<file path="src/rtl/cic_decim_prog_if.sv">
// ---------------------------------------------------------------------------
// cic_decim_prog_if
// Sample and configuration bus for the programmable CIC decimator.
//
// Signals (directions as seen from the decimator, i.e. the slave modport):
//   data_i       in   DATAIN_WIDTH   signed input sample
//   valid_i      in   1              data_i valid this cycle
//   rate_i       in   RATE_WIDTH     requested decimation ratio R
//   shift_i      in   SHIFT_WIDTH    output right-shift (normalisation)
//   rate_load_i  in   1              pulse: capture rate_i/shift_i as pending
//   data_o       out  DATAOUT_WIDTH  signed decimated output
//   valid_o      out  1              data_o valid for one enabled cycle
//   ovf_o        out  1              saturation on this output, with valid_o
//
// The master modport is the producer/consumer side (source + sink).
// ---------------------------------------------------------------------------
interface cic_decim_prog_if #(
    parameter int DATAIN_WIDTH  = 16,
    parameter int DATAOUT_WIDTH = 16,
    parameter int RATE_WIDTH    = 7,
    parameter int SHIFT_WIDTH   = 6
);
    logic signed [DATAIN_WIDTH-1:0]  data_i;
    logic                            valid_i;
    logic        [RATE_WIDTH-1:0]    rate_i;
    logic        [SHIFT_WIDTH-1:0]   shift_i;
    logic                            rate_load_i;
    logic signed [DATAOUT_WIDTH-1:0] data_o;
    logic                            valid_o;
    logic                            ovf_o;

    modport master (
        output data_i, valid_i, rate_i, shift_i, rate_load_i,
        input  data_o, valid_o, ovf_o
    );

    modport slave (
        input  data_i, valid_i, rate_i, shift_i, rate_load_i,
        output data_o, valid_o, ovf_o
    );
endinterface

</file>
<file path="src/rtl/cic_decim_prog.sv">
// ---------------------------------------------------------------------------
// cic_decim_prog
// Runtime-programmable CIC decimator: N pipelined integrators running at the
// input rate, an internal decimation counter, N comb stages (differential
// delay M) running at the output rate, and a rounding/saturating output stage
// with a programmable normalisation shift.
//
// Ports:
//   clk_i   in   clock
//   rst_i   in   synchronous active-high reset
//   en_i    in   global clock enable; low freezes every register
//   bus     slave modport of cic_decim_prog_if (samples, config, outputs)
// ---------------------------------------------------------------------------
module cic_decim_prog #(
    parameter int DATAIN_WIDTH  = 16,
    parameter int DATAOUT_WIDTH = 16,
    parameter int M             = 2,
    parameter int N             = 5,
    parameter int MAXRATE       = 64,
    parameter int BITGROWTH     = 35,
    parameter int RATE_WIDTH    = 7,
    parameter int SHIFT_WIDTH   = 6
) (
    input  logic              clk_i,
    input  logic              rst_i,
    input  logic              en_i,
    cic_decim_prog_if.slave   bus
);
    localparam int ACC_W = DATAIN_WIDTH + BITGROWTH;

    // Saturation bounds expressed at the rounding width (ACC_W+1 bits).
    localparam logic signed [ACC_W:0] MAX_OUT =
        {{(ACC_W+2-DATAOUT_WIDTH){1'b0}}, {(DATAOUT_WIDTH-1){1'b1}}};
    localparam logic signed [ACC_W:0] MIN_OUT =
        {{(ACC_W+2-DATAOUT_WIDTH){1'b1}}, {(DATAOUT_WIDTH-1){1'b0}}};

    typedef logic signed [ACC_W-1:0] acc_t;

    // Ratios 0 and 1 both mean "every sample passes"; larger than MAXRATE is capped.
    function automatic logic [RATE_WIDTH-1:0] clampRate(input logic [RATE_WIDTH-1:0] r);
        logic [RATE_WIDTH-1:0] v;
        if (r <= RATE_WIDTH'(1))
            v = RATE_WIDTH'(1);
        else if (r > RATE_WIDTH'(MAXRATE))
            v = RATE_WIDTH'(MAXRATE);
        else
            v = r;
        return v;
    endfunction

    acc_t                    r_integ [N];
    logic [RATE_WIDTH-1:0]   r_cnt;
    logic [RATE_WIDTH-1:0]   r_rateAct;
    logic [SHIFT_WIDTH-1:0]  r_shiftAct;
    logic [RATE_WIDTH-1:0]   r_pendRate;
    logic [SHIFT_WIDTH-1:0]  r_pendShift;
    logic                    r_pend;
    logic                    r_strobe;
    logic [SHIFT_WIDTH-1:0]  r_strobeShift;
    acc_t                    r_sampler;
    logic                    r_sampValid;
    logic [SHIFT_WIDTH-1:0]  r_sampShift;
    acc_t                    r_combDly [N][M];
    acc_t                    r_comb [N];
    logic [N-1:0]            r_combValid;
    logic [SHIFT_WIDTH-1:0]  r_combShift [N];
    logic signed [DATAOUT_WIDTH-1:0] r_dataOut;
    logic                    r_outValid;
    logic                    r_ovf;

    logic                    w_accept;
    logic                    w_wrap;
    acc_t                    w_dataExt;
    acc_t                    w_combIn [N];
    logic [N-1:0]            w_combInValid;
    logic [SHIFT_WIDTH-1:0]  w_combInShift [N];
    logic signed [ACC_W:0]   w_wide;
    logic signed [ACC_W:0]   w_round;
    logic signed [ACC_W:0]   w_sum;
    logic signed [ACC_W:0]   w_y;
    logic signed [DATAOUT_WIDTH-1:0] w_dataSat;
    logic                    w_ovf;

    assign w_accept  = en_i & bus.valid_i;
    assign w_wrap    = w_accept && (r_cnt == r_rateAct - RATE_WIDTH'(1));
    assign w_dataExt = {{(ACC_W-DATAIN_WIDTH){bus.data_i[DATAIN_WIDTH-1]}}, bus.data_i};

    // Integrators are pipelined: each stage adds the previous stage's old
    // value, so the cascade carries an (N-1)-sample latency but no long
    // carry chain through all stages. Wrap-around is intentional.
    always_ff @(posedge clk_i) begin
        if (rst_i) begin
            for (int i = 0; i < N; i++)
                r_integ[i] <= '0;
        end else if (w_accept) begin
            r_integ[0] <= r_integ[0] + w_dataExt;
            for (int i = 1; i < N; i++)
                r_integ[i] <= r_integ[i] + r_integ[i-1];
        end
    end

    // Decimation counter and configuration. A reload is held pending until
    // the next wrap so the running period always finishes with the old ratio;
    // a load landing exactly on a wrap takes effect at that wrap. The strobe
    // carries the shift that was active during the period it closes.
    always_ff @(posedge clk_i) begin
        if (rst_i) begin
            r_cnt         <= '0;
            r_rateAct     <= clampRate(bus.rate_i);
            r_shiftAct    <= bus.shift_i;
            r_pendRate    <= RATE_WIDTH'(1);
            r_pendShift   <= '0;
            r_pend        <= 1'b0;
            r_strobe      <= 1'b0;
            r_strobeShift <= '0;
        end else if (en_i) begin
            r_strobe <= w_wrap;
            if (w_wrap)
                r_strobeShift <= r_shiftAct;
            if (w_accept)
                r_cnt <= w_wrap ? '0 : r_cnt + RATE_WIDTH'(1);
            if (w_wrap) begin
                if (bus.rate_load_i) begin
                    r_rateAct  <= clampRate(bus.rate_i);
                    r_shiftAct <= bus.shift_i;
                end else if (r_pend) begin
                    r_rateAct  <= r_pendRate;
                    r_shiftAct <= r_pendShift;
                end
                r_pend <= 1'b0;
            end else if (bus.rate_load_i) begin
                r_pendRate  <= clampRate(bus.rate_i);
                r_pendShift <= bus.shift_i;
                r_pend      <= 1'b1;
            end
        end
    end

    // Sampler grabs the last integrator one cycle after the wrap, before any
    // later sample can modify it.
    always_ff @(posedge clk_i) begin
        if (rst_i) begin
            r_sampler   <= '0;
            r_sampValid <= 1'b0;
            r_sampShift <= '0;
        end else if (en_i) begin
            r_sampValid <= r_strobe;
            if (r_strobe) begin
                r_sampler   <= r_integ[N-1];
                r_sampShift <= r_strobeShift;
            end
        end
    end

    // Input of each comb stage: the sampler for the first, the previous
    // comb stage for the rest.
    always_comb begin
        w_combIn[0]      = r_sampler;
        w_combInValid[0] = r_sampValid;
        w_combInShift[0] = r_sampShift;
        for (int k = 1; k < N; k++) begin
            w_combIn[k]      = r_comb[k-1];
            w_combInValid[k] = r_combValid[k-1];
            w_combInShift[k] = r_combShift[k-1];
        end
    end

    // Comb stages run at the output rate: both the difference register and
    // its M-deep delay line advance only when a decimated sample arrives.
    always_ff @(posedge clk_i) begin
        if (rst_i) begin
            r_combValid <= '0;
            for (int k = 0; k < N; k++) begin
                r_comb[k]      <= '0;
                r_combShift[k] <= '0;
                for (int j = 0; j < M; j++)
                    r_combDly[k][j] <= '0;
            end
        end else if (en_i) begin
            r_combValid <= w_combInValid;
            for (int k = 0; k < N; k++) begin
                if (w_combInValid[k]) begin
                    r_comb[k]       <= w_combIn[k] - r_combDly[k][M-1];
                    r_combShift[k]  <= w_combInShift[k];
                    r_combDly[k][0] <= w_combIn[k];
                    for (int j = 1; j < M; j++)
                        r_combDly[k][j] <= r_combDly[k][j-1];
                end
            end
        end
    end

    // Round half up, then saturate. One extra bit of headroom keeps the
    // rounding add from overflowing; the rounding constant is 2^(s-1), which
    // collapses to zero when s is zero.
    always_comb begin
        w_wide    = {r_comb[N-1][ACC_W-1], r_comb[N-1]};
        w_round   = ({{ACC_W{1'b0}}, 1'b1} << r_combShift[N-1]) >> 1;
        w_sum     = w_wide + w_round;
        w_y       = w_sum >>> r_combShift[N-1];
        w_dataSat = w_y[DATAOUT_WIDTH-1:0];
        w_ovf     = 1'b0;
        if (w_y > MAX_OUT) begin
            w_dataSat = MAX_OUT[DATAOUT_WIDTH-1:0];
            w_ovf     = 1'b1;
        end else if (w_y < MIN_OUT) begin
            w_dataSat = MIN_OUT[DATAOUT_WIDTH-1:0];
            w_ovf     = 1'b1;
        end
    end

    // Output register; data and flag hold between outputs.
    always_ff @(posedge clk_i) begin
        if (rst_i) begin
            r_dataOut  <= '0;
            r_outValid <= 1'b0;
            r_ovf      <= 1'b0;
        end else if (en_i) begin
            r_outValid <= r_combValid[N-1];
            if (r_combValid[N-1]) begin
                r_dataOut <= w_dataSat;
                r_ovf     <= w_ovf;
            end
        end
    end

    // Gating with en_i means a frozen cycle never presents the output, so
    // each output is seen for exactly one enabled cycle.
    assign bus.data_o  = r_dataOut;
    assign bus.valid_o = r_outValid & en_i;
    assign bus.ovf_o   = r_ovf;

endmodule
</file>
<file path="src/flat_wrapper.sv">
// flat-port wrapper written by rule: the top's interface ports become plain ports
module cic_decim_prog_flat 
#(
    parameter int DATAIN_WIDTH  = 16,
    parameter int DATAOUT_WIDTH = 16,
    parameter int M             = 2,
    parameter int N             = 5,
    parameter int MAXRATE       = 64,
    parameter int BITGROWTH     = 35,
    parameter int RATE_WIDTH    = 7,
    parameter int SHIFT_WIDTH   = 6
)
  (clk_i, rst_i, en_i, bus_data_i, bus_valid_i, bus_rate_i, bus_shift_i, bus_rate_load_i, bus_data_o, bus_valid_o, bus_ovf_o);
  cic_decim_prog_if #(.DATAIN_WIDTH(DATAIN_WIDTH), .DATAOUT_WIDTH(DATAOUT_WIDTH), .RATE_WIDTH(RATE_WIDTH), .SHIFT_WIDTH(SHIFT_WIDTH)) bus_i ();
  input  logic clk_i;
  input  logic rst_i;
  input  logic en_i;
  input wire logic [$bits(bus_i.data_i)-1:0] bus_data_i;
  input wire logic [$bits(bus_i.valid_i)-1:0] bus_valid_i;
  input wire logic [$bits(bus_i.rate_i)-1:0] bus_rate_i;
  input wire logic [$bits(bus_i.shift_i)-1:0] bus_shift_i;
  input wire logic [$bits(bus_i.rate_load_i)-1:0] bus_rate_load_i;
  output wire logic [$bits(bus_i.data_o)-1:0] bus_data_o;
  output wire logic [$bits(bus_i.valid_o)-1:0] bus_valid_o;
  output wire logic [$bits(bus_i.ovf_o)-1:0] bus_ovf_o;
  assign bus_i.data_i = bus_data_i;
  assign bus_i.valid_i = bus_valid_i;
  assign bus_i.rate_i = bus_rate_i;
  assign bus_i.shift_i = bus_shift_i;
  assign bus_i.rate_load_i = bus_rate_load_i;
  assign bus_data_o = bus_i.data_o;
  assign bus_valid_o = bus_i.valid_o;
  assign bus_ovf_o = bus_i.ovf_o;
  cic_decim_prog #(.DATAIN_WIDTH(DATAIN_WIDTH), .DATAOUT_WIDTH(DATAOUT_WIDTH), .M(M), .N(N), .MAXRATE(MAXRATE), .BITGROWTH(BITGROWTH), .RATE_WIDTH(RATE_WIDTH), .SHIFT_WIDTH(SHIFT_WIDTH)) u_core (.clk_i(clk_i), .rst_i(rst_i), .en_i(en_i), .bus(bus_i));
endmodule
</file>
<file path="config.mk">
export PLATFORM = asap7
export DESIGN_NAME = cic_decim_prog_flat
export DESIGN_NICKNAME = d
export VERILOG_FILES = /design/src/rtl/cic_decim_prog_if.sv /design/src/rtl/cic_decim_prog.sv /design/src/flat_wrapper.sv
export SDC_FILE = /design/constraint.sdc
export NUM_CORES = 2
export LEC_CHECK = 0
export BUFFER_PORTS_ARGS = -buffer_cell BUFx2_ASAP7_75t_R
export CORE_ASPECT_RATIO = 1.1
export CORE_MARGIN = 1.5
export CORE_UTILIZATION = 30
export CORNER = BC
export CTS_BUF_LIST = BUFx16f_ASAP7_75t_R
export DETAILED_ROUTE_END_ITERATION = 10
export GPL_ROUTABILITY_DRIVEN = 0
export MAX_ROUTING_LAYER = M5
export PLACE_DENSITY_LB_ADDON = 0.12
export SLEW_MARGIN = 15
export SYNTH_ARGS = -nofsm -noshare
export SYNTH_HDL_FRONTEND = slang
export SYNTH_SLANG_ARGS = --single-unit
</file>
<file path="constraint.sdc">
# times in ps, capacitances in fF
create_clock -name clk_i -period 1280 [get_ports clk_i]
set_clock_uncertainty 10 [all_clocks]
set_input_delay 192 -clock clk_i [delete_from_list [all_inputs] [get_ports clk_i]]
set_output_delay 192 -clock clk_i [all_outputs]
set_load 0.5 [all_outputs]
</file>
Word level (Yosys, flattened, before mapping)
Memory sizes are Yosys's and may differ from the RTL's.
Cells that the tools add are included.
{"block": "classes", "addsub": 13, "n_lt_le_gt_ge": 4, "n_eq_ne": 1, "shift": 2, "n_mux": 69, "n_bitwise": 28, "reduce_logical": 12}
{"operator": "51-bit 2-to-1 mux", "n": 20}
{"operator": "51-bit subtractor", "n": 5}
{"operator": "51-bit adder", "n": 4}
{"operator": "6-bit 2-to-1 mux", "n": 10}
{"operator": "7-bit 2-to-1 mux", "n": 8}
{"operator": "51-bit by 52-bit adder with 52-bit output", "n": 1}
{"operator": "52-bit by 16-bit greater-than comparator with 1-bit output (second input constant)", "n": 1}
{"operator": "52-bit by 16-bit < comparator with 1-bit output (second input constant)", "n": 1}
{"operator": "1-bit by 6-bit left shift with 52-bit output (first input constant)", "n": 1}
{"operator": "52-bit by 6-bit >>> shifter with 52-bit output", "n": 1}
{"operator": "51-bit by 16-bit adder with 51-bit output", "n": 1}
{"operator": "16-bit 2-to-1 mux", "n": 2}
{"operator": "1-bit 2-to-1 mux", "n": 29}
{"operator": "1-bit OR", "n": 25}
{"operator": "2-bit AND reduction", "n": 5}
{"operator": "7-bit by 1-bit adder with 7-bit output (second input constant)", "n": 1}
{"operator": "7-bit == test", "n": 1}
{"operator": "7-bit greater-than comparator (second input constant)", "n": 1}
{"operator": "7-bit by 1-bit less-or-equal comparator with 1-bit output (second input constant)", "n": 1}
{"operator": "7-bit by 1-bit subtractor with 7-bit output (second input constant)", "n": 1}
{"operator": "3-bit AND reduction", "n": 2}
{"operator": "2-bit nonzero test", "n": 3}
{"operator": "3-bit nonzero test", "n": 1}
{"operator": "1-bit AND", "n": 2}
{"operator": "other kinds (2)", "n": 2}
{"block": "word_totals", "regBits": 122, "ram_bits": 1050, "wordCells": 148, "n_memories": 4}
{"memory": "u_core.r_combDly", "depth": 5, "width": 102, "read_ports": 5, "rd_ports_with_merged_regs": 0, "wr": 5, "line": "cic_decim_prog.sv:63", "text": "acc_t r_combDly [N][M];"}
{"memory": "u_core.r_comb", "depth": 5, "width": 51, "read_ports": 5, "rd_ports_with_merged_regs": 0, "wr": 5, "line": "cic_decim_prog.sv:64", "text": "acc_t r_comb [N];"}
{"memory": "u_core.r_integ", "depth": 5, "width": 51, "read_ports": 5, "rd_ports_with_merged_regs": 0, "wr": 5, "line": "cic_decim_prog.sv:51", "text": "acc_t r_integ [N];"}
{"memory": "u_core.r_combShift", "depth": 5, "width": 6, "read_ports": 5, "rd_ports_with_merged_regs": 0, "wr": 5, "line": "cic_decim_prog.sv:66", "text": "logic [SHIFT_WIDTH-1:0] r_combShift [N];"}

Logic depth before layout (Yosys ltp)
{"block": "logic_depth", "depth_word": 7, "mapped_depth": 32}

Least setup slack after synthesis
Ideal clock, no wire load.
{"block": "synth_timing", "path_type": "input port to flip-flop", "startpoint": "in bus_data_i[0]", "endpoint": "mem u_core.r_integ[0][45] in the netlist's numbering", "setup_ps": 15.1, "arrival_ps": 623.1, "required_time_ps": 1254.9, "setup_slack_ps": 631.9, "path_stages": 22, "n_path_buf": 0, "cell_sequence": "AND2x2 -> FAx1 -> INVx1 -> FAx1 -> INVx1 -> MAJx2 -> MAJx2 -> AO21x1 -> AO21x1 -> AO21x1 -> NAND2x1 -> AO211x2 -> AO221x1 -> AND3x1 -> OR2x2 -> AND4x1 -> AO21x1 -> AND4x1 -> AOI21x1 -> XNOR2x2 -> AND3x1 -> OA21x2"}
{"element": "start, declared", "line": "flat_wrapper.sv:18", "text": "input wire logic [$bits(bus_i.data_i)-1:0] bus_data_i;"}
{"element": "end, declared", "line": "cic_decim_prog.sv:51"}

==> results.toml <==
[sta]
max_slew_margin_pct = 26.5
fmaxAchievable_mhz = 1220
hold_viol = 0
fin_crit_sh_pct = 64.3
slew_violations = 0
finalSetupViolCount = 0
rsz0062_at_grt = "no"
finalSetupTns_ps = 0
max_slew.worst_pin.slew_ps = 235
fin_crit_ps = 823

[yosys]
synth_top_cell_by_area = "DFFHQNx1"
ys_top_cells_by_area = "DFFHQNx1 (28%), XNOR2x2 (9.1%), OAI21x1 (7.9%)"
ys_async_sr_fraction_pct = 0
synthCells = 9699
ys_seq_area_share_pct = 27.7
synth_nets = 9759
yosysTopAreaCellShare_pct = 27.7
synth-seq-cells = 1172
netlist_area_mm2 = 0.00124
synthFlopType = "DFFHQNx1"
synth_area_per_cell_um2 = 0.127
ys.warnings.count = 1
yosysUniqueCellTypes = 57

[layout]
syn_to_final_growth_pct = 0.959
diodes = 0
final_nets = 9220
final_cell_area_mm2 = 0.00125
drive_gt1_share_pct = 34.8
fillCellCount = 18500

[clocking]
cts_setup_buffers = 0
cts_buffers = 78
cts_root_buf = "BUFx16f"
cts_tree = "built"
clk_pin_slew_ps = 17
cts_buffer_depth = 4
htree_levels = 3
cts.sinks = 1172
ctsHoldBuffers = 0
insertion_delay_ps = 90
post_cts_resized = 0

[worst_hold_path]
worstHoldStart = "u_core.r_combShift[0][22]"
hp-class = "flip-flop to flip-flop"
hold_depth = 1
whs_endpoint = "u_core.r_combShift[0][28]"

[route]
first_pass_iters = 5
wirelength_mm = 31.3
wire_per_inst_um = 3.14
drt_iter0_drc = 1992
viasPerCell = 8.53
ant_nets = 0
num_vias = 84900
drcViolationCount = 0

[place]
dp_hpwl_mm = 23.0
place_area_mm2 = 0.00121
port_buffers = 51

[global_routing]
grt_pass1_wl_mm = 46.1
overflow = 0
m4_usage_pct = 1.36
grt_max_degree = 129
grt_usage_pct = 10.4
grtUsagem3_pct = 17.7
grt_pass1_vias = 77900
grt-busiest-layer = "M3"
m2_usage_pct = 17.7

[pwr]
vdd_drop_max_mv = 1.47
leakage_nw = 899
power.density_mw_per_mm2 = 2280
total_power_mw = 2.84

[critical_path]
reg2reg_to = "u_core.bus.data_o[3]"
critical_path_class = "flip-flop to flip-flop"
start_kind = "flip-flop"
cpPeakStageDelay_ps = 99
crit_top_cell = "OAI21x1"
critPathMaxFanout = 64
slowest_stage = "DFFHQNx2"
critPathRequiredTime_ps = 1344
r2r-start = "u_core.r_combShift[0][26]"
cp_cell_sequence = "INVx2 -> BUFx6f -> OR4x1 -> INVx1 -> FAx1 -> MAJx2 -> MAJx2 -> OAI21x1 -> AND4x1 -> OAI21x1 -> OAI21x1 -> AOI211x1 -> AO32x1 -> AO21x2 -> AO32x1 -> AO221x1 -> OR3x1 -> OR5x1 -> NOR3x2 -> AND4x1 -> OA31x2"
worstPathArrival_ps = 887
critPathCaptureType = "flip-flop"
rrSetupSlack_ps = 457
ff2ff_path_depth = 21

[floorplan]
initial_utilization_pct = 30.2
dieArea_mm2 = 0.00451
rows = 248
io_pins = 52
fp.coreArea_mm2 = 0.00409
die_y_um = 70.3
die_w_um = 64.2

[run_status]
status = "finished, final reports clean"

[run]
drv_cap = 0
==> cell families after synthesis <==
family / synth area share (%)
AND/OR/NAND/NOR: 22.4
AO/OA/AOI/OAI: 26.8
XOR/XNOR: 12.4
adder cells (fa/ha/maj): 4.24
buffers and inverters: 6.50
flip-flops: 27.7
==> cells in the final DEF, fill, tap and decap left out, drive strengths merged, types with 9 or more instances in the layout <==
cell type | synthesis | layout
AND2 | 444 | 444
AND3 | 425 | 425
AND4 | 118 | 118
AND5 | 42 | 42
AO21 | 558 | 558
AO211 | 13 | 13
AO22 | 67 | 67
AO221 | 74 | 74
AO222 | 16 | 16
AO31 | 26 | 26
AO32 | 48 | 48
AOI21 | 192 | 192
AOI211 | 31 | 31
AOI22 | 19 | 19
AOI221 | 19 | 19
BUF | 737 | 207
DFFHQN | 1172 | 1172
FA | 26 | 26
INV | 568 | 610
MAJ | 359 | 359
NAND2 | 384 | 384
NAND3 | 24 | 24
NOR2 | 143 | 143
NOR3 | 14 | 14
OA21 | 390 | 390
OA211 | 325 | 325
OA22 | 23 | 23
OA222 | 9 | 9
OA31 | 30 | 30
OAI21 | 834 | 834
OAI22 | 147 | 147
OR2 | 319 | 319
OR3 | 983 | 983
OR4 | 100 | 100
OR5 | 50 | 50
XNOR2 | 704 | 704
XOR2 | 250 | 250
==> state kept, by name, summed over array words and instances (netlist names) <==
signal / count
u_core.bus.data_o: 16
u_core.bus.ovf_o: 1
u_core.r_cnt: 7
u_core.r_comb: 255
u_core.r_combDly: 510
u_core.r_combShift: 30
u_core.r_combValid: 5
u_core.r_integ: 255
u_core.r_outValid: 1
u_core.r_pend: 1
u_core.r_pendRate: 7
u_core.r_pendShift: 6
u_core.r_rateAct: 7
u_core.r_sampShift: 6
u_core.r_sampValid: 1
u_core.r_sampler: 51
u_core.r_shiftAct: 6
u_core.r_strobe: 1
u_core.r_strobeShift: 6
==> synthesized netlist by cell type (5+ instances only) <==
cell      number
DFFHQNx1    1172
OR3x1        982
OAI21x1      834
XNOR2x2      702
BUFx2        695
INVx1        563
AO21x1       557
AND2x2       441
AND3x1       425
OA21x2       390
NAND2x1      382
MAJx2        359
OA211x2      325
OR2x2        319
XOR2x2       250
AOI21x1      192
OAI22x1      147
NOR2x1       142
AND4x1       116
OR4x1         99
AO221x1       74
AO22x1        66
OR5x1         50
AO32x1        48
AND5x1        37
AOI211x1      31
OA31x2        30
AO31x2        26
FAx1          26
NAND3x1       24
OA22x2        23
BUFx3         20
AOI221x1      19
AOI22x1       19
AO222x2       16
BUFx6f        14
AO211x2       13
NOR3x1        13
OA222x2        9
OA221x2        7
OA33x2         7
AND5x2         5
INVx2          5
==> layer usage <==
| layer | up-vias | wire length, um |
|---|---|---|
| M4 | 442 | 1630 |
| M6 | 0 | 0 |
| M7 | - | 0 |
| M5 | 0 | 939 |
| M1 | 33100 | - |
| M2 | 48300 | 12400 |
| M3 | 3042 | 16300 |
==> critical path, delay by kind of cell, from the launching register on <==
family                   cells  cell delay, ps
flip-flops                   1              99
adder cells (fa/ha/maj)      3              75
buffers and inverters        3              94
AO/OA/AOI/OAI                9             235
AND/OR/NAND/NOR              6             208
==> area by class of cell <==
class	count	area (um^2)	area share, %
Clock buffer	89	28.5	2.29
Clock inverter	44	3.76	0.302
Inverter	568	25.0	2.00
Multi-Input combinational cell	7222	814	65.3
Sequential cell	1172	342	27.4
Tap cell	746	21.8	1.74
Timing Repair Buffer	118	12.3	0.987
==> worst max path at each step <==
| stage | from | to | cells past startpoint |
|---|---|---|---|
| 2_1_floorplan | bus_data_i[0] | u_core.r_integ[0][45] | 22 |
| 3_5_place_dp | u_core.r_combShift[0][24] | u_core.bus.data_o[11] | 18 |
| 4_1_cts | u_core.r_combShift[0][24] | u_core.bus.data_o[11] | 18 |
| 3_3_place_gp | u_core.r_combShift[0][24] | u_core.bus.data_o[0] | 18 |
| 6_report | u_core.r_combShift[0][26] | u_core.bus.data_o[3] | 21 |
| 5_1_grt | u_core.r_combShift[0][26] | u_core.bus.data_o[8] | 21 |
==> through the flow <==
| stage | worst slack [ps] | utilization, % | hold WS, ps | instances |
|---|---|---|---|---|
| after floorplan | 632 | - | 23.4 | 9699 |
| after global placement | 503 | 29.6 | 23.8 | 9819 |
| after detailed placement | 500 | 29.6 | 24.0 | 9819 |
| after CTS | 503 | 30.4 | 10.7 | 9952 |
| after global routing | 449 | 30.5 | 14.1 | 9959 |
| final | 457 | 30.5 | 12.0 | 9959 |
==> where the power goes <==
part | internal (mW) | switching [mW]
Combinational | 0.0942 | 0.104
Clock | 0.649 | 0.565
Sequential | 1.40 | 0.0277
Total | 2.14 | 0.697
Note: power is estimated with default switching activity, not from simulation.
